$ cat config.mk
export PLATFORM = asap7
export DESIGN_NAME = scramble_controller_flat
export DESIGN_NICKNAME = d
export VERILOG_FILES = /design/src/rtl/cube_pkg.sv /design/src/rtl/scramble_controller_if.sv /design/src/rtl/scramble_controller.sv /design/src/flat_wrapper.sv
export SDC_FILE = /design/constraint.sdc
export NUM_CORES = 1
export LEC_CHECK = 0
export BUFFER_PORTS_ARGS = -buffer_cell BUFx3_ASAP7_75t_R
export CAP_MARGIN = 20
export CORE_MARGIN = 1.2
export CORE_UTILIZATION = 55
export CORNER = BC
export DETAILED_ROUTE_END_ITERATION = 8
export GPL_ROUTABILITY_DRIVEN = 0
export GPL_TIMING_DRIVEN = 0
export PLACE_DENSITY = 0.81
export SETUP_SLACK_MARGIN = 10.0
export SYNTH_ARGS = -nofsm -noshare
export SYNTH_HDL_FRONTEND = slang
export SYNTH_SLANG_ARGS = --single-unit
$ cat constraint.sdc
# times in ps, capacitances in fF
create_clock -name clk -period 370 [get_ports clk]
set_input_delay 74 -clock clk [delete_from_list [all_inputs] [get_ports clk]]
set_output_delay 74 -clock clk [all_outputs]
set_load 2 [all_outputs]
$ cat src/rtl/cube_pkg.sv
// Shared cube move types, face/rotation encodings and the move legality helper.
// Pure declarations: no latency, no flow control.
package cube_pkg;

    localparam int FACE_W    = 3;
    localparam int ROT_W     = 2;
    localparam int NUM_FACES = 6;

    localparam logic [FACE_W-1:0] FACE_NONE = 3'd7;

    localparam logic [ROT_W-1:0] ROT_CW     = 2'd0;
    localparam logic [ROT_W-1:0] ROT_CCW    = 2'd1;
    localparam logic [ROT_W-1:0] ROT_DOUBLE = 2'd2;

    typedef struct packed {
        logic [FACE_W-1:0] face;
        logic [ROT_W-1:0]  rot;
    } move_t;

    typedef enum logic [1:0] {
        ST_IDLE,
        ST_FETCH,
        ST_ISSUE,
        ST_DONE
    } ctrl_state_t;

    // A legal move names a real face and rotation and never turns the same face twice in a row.
    function automatic logic move_legal(input move_t m, input logic [FACE_W-1:0] last_face);
        logic face_ok;
        logic rot_ok;
        face_ok = (m.face < FACE_W'(NUM_FACES)) && (m.face != last_face);
        rot_ok  = (m.rot == ROT_CW) || (m.rot == ROT_CCW) || (m.rot == ROT_DOUBLE);
        return face_ok && rot_ok;
    endfunction

endpackage

$ cat src/rtl/scramble_controller_if.sv
// Move handshake between the scramble controller (master) and the rotation engine (slave).
// Wires only: no latency; the slave throttles through mv_ready.
interface scramble_controller_if;

    logic                       mv_valid;
    logic                       mv_ready;
    logic [cube_pkg::FACE_W-1:0] mv_face;
    logic [cube_pkg::ROT_W-1:0]  mv_rot;

    modport master (
        output mv_valid,
        output mv_face,
        output mv_rot,
        input  mv_ready
    );

    modport slave (
        input  mv_valid,
        input  mv_face,
        input  mv_rot,
        output mv_ready
    );

endinterface

$ cat src/rtl/scramble_controller.sv
// Issues SCRAMBLE_LEN legal moves sampled from the random stream; first move 2 cycles after start.
// Offered move holds stable while mv_ready is low; at most one move per two cycles.
module scramble_controller
    import cube_pkg::*;
#(
    parameter int SCRAMBLE_LEN = 20,
    parameter int CNT_W        = 5
) (
    input  logic                     clk,
    input  logic                     rst,
    input  logic                     start,
    input  logic                     abort,
    input  logic [FACE_W-1:0]        gen_face,
    input  logic [ROT_W-1:0]         gen_rot,
    scramble_controller_if.master    mv_bus,
    output logic                     busy,
    output logic                     done,
    output logic [CNT_W-1:0]         moves_issued
);

    if ((SCRAMBLE_LEN < 1) || (SCRAMBLE_LEN > ((2 ** CNT_W) - 1))) begin : g_bad_len
        $error("scramble_controller: SCRAMBLE_LEN out of range for CNT_W");
    end

    localparam logic [CNT_W-1:0] LEN_C = CNT_W'(SCRAMBLE_LEN);

    ctrl_state_t        state;
    move_t              mv_q;
    logic               valid_q;
    logic [FACE_W-1:0]  last_face;

    move_t              gen_mv;
    logic [CNT_W-1:0]   cnt_next;
    logic               hs;

    assign gen_mv   = '{face: gen_face, rot: gen_rot};
    assign cnt_next = moves_issued + CNT_W'(1);
    assign hs       = valid_q && mv_bus.mv_ready;

    assign mv_bus.mv_valid = valid_q;
    assign mv_bus.mv_face  = mv_q.face;
    assign mv_bus.mv_rot   = mv_q.rot;

    always_ff @(posedge clk or negedge rst) begin
        if (!rst) begin
            state        <= ST_IDLE;
            mv_q         <= '0;
            valid_q      <= 1'b0;
            last_face    <= FACE_NONE;
            busy         <= 1'b0;
            done         <= 1'b0;
            moves_issued <= '0;
        end else begin
            done <= 1'b0;
            case (state)
                ST_IDLE: begin
                    if (start) begin
                        state        <= ST_FETCH;
                        busy         <= 1'b1;
                        moves_issued <= '0;
                        last_face    <= FACE_NONE;
                    end
                end

                ST_FETCH: begin
                    if (abort) begin
                        state <= ST_IDLE;
                        busy  <= 1'b0;
                    end else if (move_legal(gen_mv, last_face)) begin
                        mv_q    <= gen_mv;
                        valid_q <= 1'b1;
                        state   <= ST_ISSUE;
                    end
                end

                ST_ISSUE: begin
                    // A handshake coinciding with abort still counts the move.
                    if (hs) begin
                        moves_issued <= cnt_next;
                        last_face    <= mv_q.face;
                        valid_q      <= 1'b0;
                        if (abort) begin
                            state <= ST_IDLE;
                            busy  <= 1'b0;
                        end else if (cnt_next == LEN_C) begin
                            state <= ST_DONE;
                            busy  <= 1'b0;
                            done  <= 1'b1;
                        end else begin
                            state <= ST_FETCH;
                        end
                    end else if (abort) begin
                        state   <= ST_IDLE;
                        valid_q <= 1'b0;
                        busy    <= 1'b0;
                    end
                end

                ST_DONE: begin
                    state <= ST_IDLE;
                end

                default: begin
                    state   <= ST_IDLE;
                    valid_q <= 1'b0;
                    busy    <= 1'b0;
                end
            endcase
        end
    end

endmodule

$ cat src/flat_wrapper.sv
// flat-port wrapper written by rule: the top's interface ports become plain ports
module scramble_controller_flat import cube_pkg::*;
#(
    parameter int SCRAMBLE_LEN = 20,
    parameter int CNT_W        = 5
)
  (clk, rst, start, abort, gen_face, gen_rot, busy, done, moves_issued, mv_bus_mv_valid, mv_bus_mv_face, mv_bus_mv_rot, mv_bus_mv_ready);
  scramble_controller_if mv_bus_i ();
  input  logic clk;
  input  logic rst;
  input  logic start;
  input  logic abort;
  input  logic [FACE_W-1:0] gen_face;
  input  logic [ROT_W-1:0] gen_rot;
  output logic busy;
  output logic done;
  output logic [CNT_W-1:0] moves_issued;
  output wire logic [$bits(mv_bus_i.mv_valid)-1:0] mv_bus_mv_valid;
  output wire logic [$bits(mv_bus_i.mv_face)-1:0] mv_bus_mv_face;
  output wire logic [$bits(mv_bus_i.mv_rot)-1:0] mv_bus_mv_rot;
  input wire logic [$bits(mv_bus_i.mv_ready)-1:0] mv_bus_mv_ready;
  assign mv_bus_mv_valid = mv_bus_i.mv_valid;
  assign mv_bus_mv_face = mv_bus_i.mv_face;
  assign mv_bus_mv_rot = mv_bus_i.mv_rot;
  assign mv_bus_i.mv_ready = mv_bus_mv_ready;
  scramble_controller #(.SCRAMBLE_LEN(SCRAMBLE_LEN), .CNT_W(CNT_W)) u_core (.clk(clk), .rst(rst), .start(start), .abort(abort), .gen_face(gen_face), .gen_rot(gen_rot), .mv_bus(mv_bus_i), .busy(busy), .done(done), .moves_issued(moves_issued));
endmodule
# Word level (Yosys, flattened, before mapping)
# Index checks and enable logic that the tools add are counted.
dict set report classes {
  addsub 1
  magnitude_cmp 1
  n_eq_ne 14
  muxes 29
  n_bitwise 1
  n_reduce_logical 15
}
# operator count
set op_table {}
lappend op_table {{2-to-1 mux 2 bit} 7}
lappend op_table {{2-to-1 mux 1 bit} 13}
lappend op_table {{AND reduction 3 bit} 4}
lappend op_table {{2-to-1 mux 5 bit} 2}
lappend op_table {{one-hot mux 5 bit (2 select lines)} 1}
lappend op_table {{one-hot mux 2 bit (4 select lines)} 1}
lappend op_table {{equality test 2 bit (second input constant)} 3}
lappend op_table {{2-to-1 mux 3 bit} 2}
lappend op_table {{inequality test 3 x 2 -> 1 bit (second input constant)} 2}
lappend op_table {{one-hot mux 3 bit (2 select lines)} 1}
lappend op_table {{adder 5 x 1 -> 5 bit (second input constant)} 1}
lappend op_table {{equality test 5 bit (second input constant)} 1}
lappend op_table {{equality test 2 x 1 -> 1 bit (second input constant)} 2}
lappend op_table {{logical NOT 2 bit} 2}
lappend op_table {{inequality test 2 x 1 -> 1 bit (second input constant)} 2}
lappend op_table {{inequality test 2 bit (second input constant)} 2}
lappend op_table {{inequality test 4 bit (second input constant)} 1}
lappend op_table {{AND reduction 4 bit} 1}
lappend op_table {{nonzero test 2 bit} 2}
lappend op_table {{logical AND 1 bit} 3}
lappend op_table {{< comparator 3 bit (second input constant)} 1}
lappend op_table {{inequality test 3 bit} 1}
lappend op_table {{one-hot mux 1 bit (3 select lines)} 1}
lappend op_table {{nonzero test 3 bit} 1}
lappend op_table {{other kinds (3)} 4}
dict set report word_totals {
  register_bits 18
  in_bits 10
  output_inout_bits 13
  elab_cells 69
}

# Longest topological paths before layout
# Gate-level depths: netlist of run 1.
dict set report depth {
  depth_word 7
  depth_mapped 6
  mapped_depth_nobuf 5
}

# Least setup slack after synthesis of run 1
# Ideal clock, no wire load.
dict set report synth_timing {
  path_type {input-to-reg}
  from {input mv_bus_mv_ready}
  to {register u_core.moves_issued[4]}
  setup_time_ps 5.2
  t_arrival_ps 181.1
  required_ps 364.8
  path_slack_ps 183.8
  path_stages 5
  path_buffers 0
  path_cell_list {INVx1 -> OR4x1 -> OR4x1 -> OA21x2 -> OA21x2}
}
dict set report synth_between {
  elab_chain_len 3
}
# item line_no
set synth_rtl {}
lappend synth_rtl {{start: declaration} flat_wrapper.sv:21} ;# input wire logic [$bits(mv_bus_i.mv_ready)-1:0] mv_bus_mv_ready;
lappend synth_rtl {{logical AND 1 bit} scramble_controller.sv:38} ;# assign hs = valid_q && mv_bus.mv_ready;
lappend synth_rtl {{inequality test 2 x 1 -> 1 bit (no line)} --}
lappend synth_rtl {{AND reduction 3 bit (no line)} --}
lappend synth_rtl {{end signal: assignment} scramble_controller.sv:79} ;# moves_issued <= cnt_next;
lappend synth_rtl {{end: declaration} scramble_controller.sv:18} ;# output logic [CNT_W-1:0] moves_issued
# Every way passes these cells.
# A chain may end at the register's enable or synchronous reset.

# Worst setup path in the final report of run 1
dict set report layout_timing {
  from {register u_core.moves_issued[0]}
  to {output moves_issued[0]}
}
# item line_no
set layout_lines {}
lappend layout_lines {{end: declaration} flat_wrapper.sv:17} ;# output logic [CNT_W-1:0] moves_issued;
# No word-level cell between the ends.

==> metrics.cfg, run 1 <==
[sta]
drv_slew = 0
worst_slew_pin_slew_ps = 43.8
max_freq_ghz = 5.15
slew_headroom_pct = 86.3
skew_ps = 2.47
worst_slack_ps = 176
rsz0062_at_grt = no
min_period_over_period_pct = 52.5
hold-worst-slack_ps = 38.3
post-route-min-period_ps = 194
setup_tns_ps = 0
hold_viol = 0
setup_viol = 0

[floorplanning]
die_h_um = 7.48
dieArea_sq_um = 55.9
rows = 18
io_pins = 23
initial_core_util_pct = 58.1
core_sq_um = 24.4
die_width_um = 7.48

[clock_network]
cts_setup_buffers = 0
clockBufferDepth = 2
htree_levels = 1
cts_sinks = 18
cts_resized = 0
clk_pin_slew_ps = 23
cts_hold_buf = 0
clkLatencyLatePin_ps = 33
cts_buffers = 3
cts_tree = built
cts-root-buf = BUFx2

[grt]
grt_max_degree = 19
grtUsageTotal_pct = 5.84
grt_pass1_wl_um = 432
grt_pass1_vias = 1073
grt_overflow = 0

[setup_path]
worstSetupStartpoint = u_core.moves_issued[0]$_DFFE_PN0P_
r2r_start = u_core.last_face[2]$_DFFE_PN1P_
crit_path_top_delay_cell = DFFASRHQNx1
critical_path.max_stage_delay_ps = 54
required_ps = 296
worstPathArrival_ps = 120
crit_end = moves_issued[0]
critPathKind = register to output pin
reg2regPathDepth = 5
r2r_slack_ps = 186
crit_path_end_kind = output pin
worstPathCellList = INVx1 -> BUFx3
timing.rr.end = u_core.mv_bus.mv_face[1]$_DFFE_PN0P_
start_kind = register
cp_max_fo = 4

[detailed_routing]
drc_errors = 0
dr.pass1.iters = 4
drt_iter0_markers = 37
viasPerCell = 6.04
drt_wl_total_um = 256
ant_nets = 0
wl_per_cell_um = 1.43
vias = 1082

[layout]
nets = 154
fillCellCount = 141
layout_common_cells = BUFx3 (22), INVx1 (18), DFFASRHQNx1 (18), TIEHIx1 (18)
mostFrequentLayoutCell = BUFx3
drive_above_1_share_pct = 29.4
areaGrowthSynthToFinish_pct = 29.0
fin_cells = 179
antenna_cells = 0
final_area_sq_um = 18.3
final_core_util_pct = 74.9

[synth]
synth_comb_area_leader = simple AND/OR/NAND/NOR gates
yosys_warnings = 1
synth_cell_types = 26
yosysSeqAreaShare_pct = 48.1
synth_cells = 100
synth_xor_area_share_pct = 2.37
synthSimpleGateAreaFrac_pct = 22.0
synth_seq_cells = 18
synth_area_sq_um = 14.2
avgSynthCellArea_sq_um = 0.142
synth_adder_area_share_pct = 0
synth_compound_area_share_pct = 19.7

[place]
placedCellCount = 175
placed_cell_area_sq_um = 17.9
dp_slack_ps = 163
post-dp-hpwl_um = 206
io_buffer_count = 22

[power]
p_seq_share_pct = 40.0
combPwrFrac_pct = 45.2
p_total_mw = 0.311
p_switching_mw = 0.119
swShare_pct = 38.1
clockPowerShare_pct = 14.8
cellPowerDensity_nw_per_um2 = 17000
p_leak_nw = 9.16
vdd_drop_max_mv = 6.65
p_int_mw = 0.193

[min_path]
holdPathStages = 1
hold_path_class = register to register

[flow_run]
max_cap_violations = 0

[outcome]
status = complete, no violations

[routing by layer]
| layer | routed length (um) | global-route usage, % | share of wire (%) | up-vias |
|---|---|---|---|---|
| M1 | - | - | - | 409 |
| M2 | 87 | 11.1 | 34 | 574 |
| M3 | 132 | 12.8 | 52 | 73 |
| M4 | 19 | 1.74 | 7.4 | 26 |
| M5 | 17 | 2.67 | 6.6 | 0 |
| M6 | 0 | 0 | 0 | 0 |
| M7 | 0 | 0 | 0 | - |
[cell families after synthesis]
| family | count (synthesis) |
|---|---|
| AOI/OAI and AO/OA | 25 |
| other | 1 |
| buffers and inverters | 21 |
| DFF | 18 |
| and+or+nand+nor | 33 |
| xor gates and xnor gates | 2 |
[cells in the mapped netlist]
cell type,n,share of area [%]
BUFx6f,1,1.0
INVx2,1,0.41
AND2x2,3,1.9
AND3x1,10,6.2
AND3x2,1,0.72
AO221x2,1,1.1
OR3x1,5,3.1
OAI21x1,1,0.82
INVx1,18,5.6
OA211x2,2,1.6
OA21x2,4,2.9
AND5x1,1,0.82
AO21x1,10,6.2
DFFASRHQNx1,18,48
NOR2x1,1,0.62
AO221x1,1,1.0
XNOR2x2,1,1.1
NAND2x1,6,3.7
AND4x1,3,2.2
AOI21x1,1,0.82
INVx3,1,0.51
AOI22x1,5,5.1
XNOR2x1,1,1.2
OR4x1,2,1.4
TIEHIx1,1,0.31
AND3x4,1,1.4
[worst min-delay path by stage]
stage / startpoint / to / slack (ps)
6_report: u_core.mv_bus.mv_face[2]$_DFFE_PN0P_ / u_core.last_face[2]$_DFFE_PN1P_ / 38
5_1_grt: rst / u_core.busy$_DFFE_PN0P_ / 39
4_1_cts: u_core.mv_bus.mv_face[2]$_DFFE_PN0P_ / u_core.last_face[2]$_DFFE_PN1P_ / 38
3_5_place_dp: u_core.mv_bus.mv_face[2]$_DFFE_PN0P_ / u_core.last_face[2]$_DFFE_PN1P_ / 38
3_3_place_gp: u_core.mv_bus.mv_face[0]$_DFFE_PN0P_ / u_core.last_face[0]$_DFFE_PN1P_ / 38
2_1_floorplan: u_core.mv_bus.mv_face[0]$_DFFE_PN0P_ / u_core.last_face[0]$_DFFE_PN1P_ / 37
[area by class of cell]
type / count / area, sq um / share of cell area [%]
multi-input cells: 60 / 6.24 / 34.1
well taps: 36 / 1.05 / 5.74
flip-flops and latches: 18 / 6.82 / 37.3
tie cells: 18 / 0.787 / 4.31
inverters: 20 / 0.919 / 5.02
plain buffers: 1 / 0.146 / 0.797
clock buffers: 4 / 0.394 / 2.15
repair buffers: 22 / 1.92 / 10.5
[registers in the layout, summed over array words and instances (netlist names)]
signal,cells
u_core.busy,1
u_core.done,1
u_core.last_face,3
u_core.moves_issued,5
u_core.mv_bus.mv_face,3
u_core.mv_bus.mv_rot,2
u_core.mv_bus.mv_valid,1
u_core.state,2
[critical path, delay by kind of cell, from the launching register on]
kind	cells	cell delay, ps
DFF	1	54
buffers and inverters	2	33
[power by group through the flow]
stage | clock network, mW | logic [mW] | registers (mW)
detailed placement | 0 | 0.140 | 0.127
floorplan | 0 | 0.102 | 0.124
global route | 0.0476 | 0.148 | 0.126
global placement | 0 | 0.139 | 0.126
finish | 0.0461 | 0.141 | 0.124
CTS | 0.0462 | 0.141 | 0.125
No activity file was read; power rests on OpenSTA's default activity.
==> run 2: changes to the inputs <==
--- a/config.mk
+++ b/config.mk
@@ -5,15 +5,16 @@
 export SDC_FILE = /design/constraint.sdc
 export NUM_CORES = 1
 export LEC_CHECK = 0
+export ABC_AREA = 1
 export BUFFER_PORTS_ARGS = -buffer_cell BUFx3_ASAP7_75t_R
 export CAP_MARGIN = 20
 export CORE_MARGIN = 1.2
-export CORE_UTILIZATION = 55
+export CORE_UTILIZATION = 50
 export CORNER = BC
 export DETAILED_ROUTE_END_ITERATION = 8
 export GPL_ROUTABILITY_DRIVEN = 0
 export GPL_TIMING_DRIVEN = 0
-export PLACE_DENSITY = 0.81
+export PLACE_DENSITY = 0.77
 export SETUP_SLACK_MARGIN = 10.0
 export SYNTH_ARGS = -nofsm -noshare
 export SYNTH_HDL_FRONTEND = slang
==> constraint.sdc (replaced) <==
# times in ps, capacitances in fF
create_clock -name clk -period 160 [get_ports clk]
set_input_delay 32 -clock clk [delete_from_list [all_inputs] [get_ports clk]]
set_output_delay 32 -clock clk [all_outputs]
set_load 2 [all_outputs]
==> run 2 against run 1 <==
Count of clock-buffer cells in the layout stayed put. Non-clock buffer count is 32 higher. Synthesized area is 16% higher. Global-route usage is 0.58 points higher. Power grew to 3.5 times the previous value. Sequential share of layout area is 8.9 points lower. The run now ends with setup timing unresolved.
==> metrics.cfg, run 2 <==
[detailed_routing]
m2Wirelength_um = 130  ; +49%
wl_per_cell_um = 1.44  ; +0.68%
ant_nets = 0  ; unchanged
dr.max_layer_used = M5
drt_iter0_markers = 11  ; -70%
wl_m3_um = 171  ; +30%
drt_wl_total_um = 347  ; +36%
viasPerCell = 5.31  ; -12%
vias = 1280  ; +18%
drc_errors = 0  ; unchanged
wl_m4_um = 28  ; +47%
dr.pass1.iters = 2  ; -2

[place]
placed_cell_area_sq_um = 20.4  ; +14%
placedCellCount = 206  ; +18%
dp_slack_ps = -11.6  ; -175 ps
post-dp-hpwl_um = 232  ; +13%
io_buffer_count = 22  ; unchanged

[min_path]
hold_path_class = primary input to async pin

[grt]
grt_pass1_wl_um = 549  ; +27%
grt_pass1_vias = 1281  ; +19%
grt_overflow = 0  ; unchanged
grtUsageTotal_pct = 6.42  ; +0.58 points
grt_max_degree = 19  ; unchanged

[setup_path]
worstPathArrival_ps = 191  ; +71 ps
r2r_start = u_core.state[0]$_DFFE_PN0P_
worstSetupStartpoint = u_core.state[0]$_DFFE_PN0P_
crit_path_end_kind = register
r2r_slack_ps = -7  ; -192 ps
start_kind = register
required_ps = 185  ; -111 ps
critPathKind = register to register
cp_max_fo = 7  ; +3

[layout]
largest_reg_flops = 5  ; unchanged
largest_register = u_core.moves_issued
fin_cells = 241  ; +35%
drive_above_1_share_pct = 48.8  ; +19 points
areaGrowthSynthToFinish_pct = 45.8
final_core_util_pct = 78.3  ; +3.4 points
mostFrequentLayoutCell = BUFx3
final_area_sq_um = 24.0  ; +31%
nets = 212  ; +38%
layout_common_cells = BUFx3 (48), INVx1 (20), DFFASRHQNx1 (18), TIEHIx1 (18), NOR2x1 (12)
antenna_cells = 0  ; unchanged

[synth]
synth_seq_cells = 18  ; unchanged
synth_cell_types = 24  ; -7.7%
yosysTopAreaCell = DFFASRHQNx1
synth_commonest_cells = INVx1 (25), DFFASRHQNx1 (18), NOR2x1 (13)
yosysMostFrequentCell = INVx1
yosysSeqAreaShare_pct = 41.5  ; -6.7 points
synth_cells = 127  ; +27%
synth_ff_type = DFFASRHQNx1
yosys_warnings = 1  ; unchanged
synth_top_area_share_pct = 41.5  ; -6.7 points
synth_area_sq_um = 16.4  ; +16%
yosys-top-cells-area = DFFASRHQNx1 (41%), NOR2x1 (6.9%), OA21x2 (6.8%), INVx1 (6.6%), AND3x1 (4.8%)
avgSynthCellArea_sq_um = 0.129  ; -8.6%
async_reset_ff_share_pct = 100  ; unchanged

[floorplanning]
rows = 20  ; +2
dieArea_sq_um = 66.2  ; +18%
io_pins = 23  ; unchanged
initial_core_util_pct = 53.7  ; -4.4 points
die_h_um = 8.14  ; +8.8%
core_sq_um = 30.6  ; +25%
die_width_um = 8.14  ; +8.8%

[power]
combPwrFrac_pct = 61.9  ; +17 points
cellPowerDensity_nw_per_um2 = 44900  ; +160%
p_leak_nw = 14.5  ; +58%
p_total_mw = 1.08  ; +250%
p_switching_mw = 0.426  ; +260%
clockPowerShare_pct = 10.4  ; -4.4 points
swShare_pct = 39.5  ; +1.4 points
vdd_drop_max_mv = 22.5  ; +240%
p_seq_share_pct = 27.8  ; -12 points
p_int_mw = 0.652  ; +240%

[outcome]
status = finished, violations left
violations = setup timing

[sta]
slew_headroom_pct = 83.9  ; -2.4 points
drv_slew = 0  ; unchanged
post-route-min-period_ps = 167
skew_ps = 2.24  ; -0.227 ps
max_freq_ghz = 6.01
setup_viol = 10  ; +10
worst_slew_pin_slew_ps = 51.4  ; +7.67 ps
setup_tns_ps = -23.5  ; -23.5 ps
hold-worst-slack_ps = 7.71  ; -30.6 ps
worst_slack_ps = -6.51  ; -182 ps
min_period_over_period_pct = 104
hold_viol = 0  ; unchanged
rsz0062_at_grt = yes

[clock_network]
cts-root-buf = BUFx2
cts_tree = built
clockBufferDepth = 2  ; unchanged
htree_levels = 1  ; unchanged
clkLatencyLatePin_ps = 34  ; about the same
cts_sinks = 18  ; unchanged
cts_buffers = 3  ; unchanged
clk_pin_slew_ps = 25  ; +2 ps

[flow_run]
max_cap_violations = 0  ; unchanged

==> run 2: timing repair <==
item,in CTS,in global routing
hold endpoints to repair,15,0
setup endpoints to repair,20,23
pin swaps,11,11
setup buffers,15,15
hold buffers,1,0
resized for setup,2,7
==> run 2: cells by family (layout without fill, tap and decap cells) <==
group,count (synthesis),count (layout),synth area share (%)
AOI/OAI and AO/OA,30,30,20.0
xor gates and xnor gates,4,4,3.90
buffers and inverters,33,90,10.7
DFF,18,18,41.5
other,1,18,0.266
and+or+nand+nor,41,41,23.6
==> run 2: area by class of cell <==
class | instances | area, sq um
clock buffer | 4 | 0.394
timing repair buffer | 53 | 4.86
tie | 18 | 0.787
sequential | 18 | 6.82
multi-input combinational | 75 | 8.05
fill | 162 | 6.63
buffer | 2 | 0.292
inverter | 31 | 1.62
tap | 40 | 1.17
==> run 2: power by group through the flow <==
stage               clock network, mW  logic, mW  registers, mW
CTS                             0.111      0.588          0.301
global placement                    0      0.489          0.314
finish                          0.112      0.666          0.299
detailed placement                  0      0.495          0.317
global route                    0.118      0.699          0.302
floorplan                           0      0.392          0.309
==> run 2: metal layers <==
metal / up-vias / GRT usage, %
M7: - / 0
M6: 0 / 0
M5: 0 / 3.27
M4: 17 / 2.03
M3: 65 / 12.4
M2: 673 / 13.8
M1: 525 / -
==> run 2: critical path: stages, from the launching register on <==
cell and delay [ps]:
DFFASRHQNx1 55, BUFx3 20, AND3x1 20, AO21x1 15
BUFx6f 16, AND3x1 18, AO21x2 12
==> run 2: worst paths after layout <==
kind,to,depth (start not counted)
setup / recovery,u_core.moves_issued[2]$_DFFE_PN0P_,6
hold / removal,u_core.moves_issued[2]$_DFFE_PN0P_,2
setup reg to reg,u_core.moves_issued[2]$_DFFE_PN0P_,6
hold reg to reg,u_core.last_face[2]$_DFFE_PN1P_,1
max in group asynchronous,u_core.last_face[2]$_DFFE_PN1P_,2
min in group clk,u_core.mv_bus.mv_valid$_DFFE_PN0P_,4
==> run 3: changes to the inputs <==
--- a/config.mk
+++ b/config.mk
@@ -9,12 +9,13 @@
 export BUFFER_PORTS_ARGS = -buffer_cell BUFx3_ASAP7_75t_R
 export CAP_MARGIN = 20
 export CORE_MARGIN = 1.2
-export CORE_UTILIZATION = 50
+export CORE_UTILIZATION = 52
 export CORNER = BC
+export CTS_BUF_LIST = BUFx4_ASAP7_75t_R
 export DETAILED_ROUTE_END_ITERATION = 8
 export GPL_ROUTABILITY_DRIVEN = 0
 export GPL_TIMING_DRIVEN = 0
-export PLACE_DENSITY = 0.77
+export PLACE_DENSITY = 0.79
 export SETUP_SLACK_MARGIN = 10.0
 export SYNTH_ARGS = -nofsm -noshare
 export SYNTH_HDL_FRONTEND = slang
==> run 3 against run 2 <==
The run still ends with setup timing unresolved. Flip-flop and latch count unchanged. Cell count decreased by 0.83%. Setup slack got worse by 2.4 ps. Hold slack got worse by 2.7 ps. Largest power group unchanged.
==> metrics.cfg, run 3 (same netlist as run 2, synthesis figures left out) <==
[outcome]
status = finished, violations left
violations = setup timing

[layout]
areaGrowthSynthToFinish_pct = 44.7
fin_cells = 239  ; -0.83%
layout_common_cells = BUFx3 (46), INVx1 (20), DFFASRHQNx1 (18), TIEHIx1 (18), NOR2x1 (12)
antenna_cells = 0  ; unchanged
largest_register = u_core.moves_issued
mostFrequentLayoutCell = BUFx3
fillCellCount = 141  ; -13%
drive_above_1_share_pct = 47.7  ; -1.0 points
final_core_util_pct = 79.2  ; +0.89 points
final_area_sq_um = 23.8  ; -0.79%
nets = 210  ; -0.94%
largest_reg_flops = 5  ; unchanged

[detailed_routing]
wl_m4_um = 28  ; unchanged
viasPerCell = 5.44  ; +2.5%
ant_nets = 0  ; unchanged
vias = 1301  ; +1.6%
wl_m3_um = 176  ; +2.9%
drt_wl_total_um = 334  ; -3.7%
m2Wirelength_um = 113  ; -13%
drc_errors = 0  ; unchanged
dr.pass1.iters = 2  ; unchanged
dr.max_layer_used = M5
wl_per_cell_um = 1.40  ; -2.9%
drt_iter0_markers = 24  ; +13

[place]
post-dp-hpwl_um = 230  ; -0.95%
dp_slack_ps = -11.3  ; +0.305 ps
io_buffer_count = 22  ; unchanged
placedCellCount = 206  ; unchanged
placed_cell_area_sq_um = 20.4  ; unchanged

[sta]
post-route-min-period_ps = 169  ; +2.43 ps
worst_slew_pin_slew_ps = 43.9  ; -7.59 ps
setup_tns_ps = -64.4  ; -40.9 ps
min_period_over_period_pct = 106  ; +1.5 points
hold-worst-slack_ps = 4.99  ; -2.73 ps
max_freq_ghz = 5.92  ; -1.4%
setup_viol = 12  ; +2
rsz0062_at_grt = yes
skew_ps = 1.82  ; -0.422 ps
drv_slew = 0  ; unchanged
hold_viol = 0  ; unchanged
worst_slack_ps = -8.94  ; -2.43 ps
slew_headroom_pct = 86.3  ; +2.4 points

[floorplanning]
rows = 20  ; unchanged
die_width_um = 8.02  ; -1.4%
core_sq_um = 30.0  ; -1.9%
die_h_um = 8.02  ; -1.4%
io_pins = 23  ; unchanged
initial_core_util_pct = 54.8  ; +1.0 points
dieArea_sq_um = 64.4  ; -2.7%

[power]
vdd_drop_max_mv = 20.9  ; -6.9%
p_total_mw = 1.08  ; about the same
cellPowerDensity_nw_per_um2 = 45200  ; +0.71%
clockPowerShare_pct = 9.6  ; -0.8 points
p_switching_mw = 0.425  ; -0.20%
swShare_pct = 39.5  ; -0.046 points
p_int_mw = 0.652  ; about the same
p_seq_share_pct = 28.4  ; +0.6 points
p_leak_nw = 14.4  ; -0.89%
combPwrFrac_pct = 62.0  ; about the same

[clock_network]
clockBufferDepth = 2  ; unchanged
htree_levels = 1  ; unchanged
cts_buffers = 3  ; unchanged
clkLatencyLatePin_ps = 38  ; +4 ps
clk_pin_slew_ps = 16  ; -8 ps
cts_sinks = 18  ; unchanged
cts-root-buf = BUFx4
cts_tree = built

[grt]
grt_pass1_vias = 1251  ; -2.3%
grt_pass1_wl_um = 529  ; -3.6%
grt_max_degree = 19  ; unchanged
grtUsageTotal_pct = 6.14  ; -0.27 points
grt_overflow = 0  ; unchanged

[setup_path]
crit_path_end_kind = register
start_kind = register
required_ps = 187  ; +2 ps
cp_max_fo = 7  ; unchanged
worstPathArrival_ps = 196  ; +5 ps
critPathKind = register to register

[min_path]
hold_path_class = primary input to async pin

[flow_run]
max_cap_violations = 0  ; unchanged

[run 3: cell types whose count changed in the layout (fill, tap and decap cells not counted), sizes merged]
cell | previous run | this run
BUF | 59 | 56
INV | 31 | 32
[run 3: power by group through the flow]
stage | combinational, mW | sequential (mW) | clock [mW]
6_report | 0.668 | 0.305 | 0.103
5_1_grt | 0.698 | 0.309 | 0.109
4_1_cts | 0.619 | 0.304 | 0.105
3_5_place_dp | 0.495 | 0.317 | 0
3_3_place_gp | 0.488 | 0.315 | 0
2_1_floorplan | 0.392 | 0.309 | 0
[run 3: area by class of cell]
cell class	instances	area [sq um]	area share, %
multi-input combinational	75	8.05	33.8
sequential	18	6.82	28.7
timing repair buffer	51	4.68	19.7
inverter	31	1.63	6.86
tap	40	1.17	4.90
tie	18	0.787	3.31
clock buffer	3	0.306	1.29
buffer	2	0.292	1.23
clock inverter	1	0.0583	0.245
[run 3: per-layer routing]
| metal | up-vias | track usage [%] |
|---|---|---|
| M1 | 521 | - |
| M2 | 686 | 11.8 |
| M3 | 75 | 13.2 |
| M4 | 19 | 1.67 |
| M5 | 0 | 3.05 |
| M6 | 0 | 0 |
| M7 | - | 0 |
[run 3: timing repair]
item | CTS | global route
endpoints found under the hold margin | 18 | 0
cloned | 0 | 0
endpoints found under the setup margin | 22 | 20
resized for setup | 7 | 1
hold buffers | 1 | 0
setup buffers | 21 | 7
pin swaps | 19 | 10
[run 3: worst paths after layout]
check | start | end | slack, ps | depth (start not counted)
max in group asynchronous | rst | u_core.last_face[2]$_DFFE_PN1P_ | 128 | 2
hold reg to reg | u_core.mv_bus.mv_face[2]$_DFFE_PN0P_ | u_core.last_face[2]$_DFFE_PN1P_ | 43 | 1
setup / recovery | u_core.state[1]$_DFFE_PN0P_ | u_core.moves_issued[2]$_DFFE_PN0P_ | -9 | 6
hold / removal | rst | u_core.mv_bus.mv_valid$_DFFE_PN0P_ | 5 | 2
min in group clk | abort | u_core.mv_bus.mv_valid$_DFFE_PN0P_ | 13 | 4
setup reg to reg | u_core.state[1]$_DFFE_PN0P_ | u_core.moves_issued[2]$_DFFE_PN0P_ | -9 | 6
[run 3: critical path: stages (launching register included)]
cell and delay, ps:
DFFASRHQNx1 54, BUFx3 20, AND3x1 21, AO21x1 15, BUFx6f 16, AND3x1 18, AO21x2 12
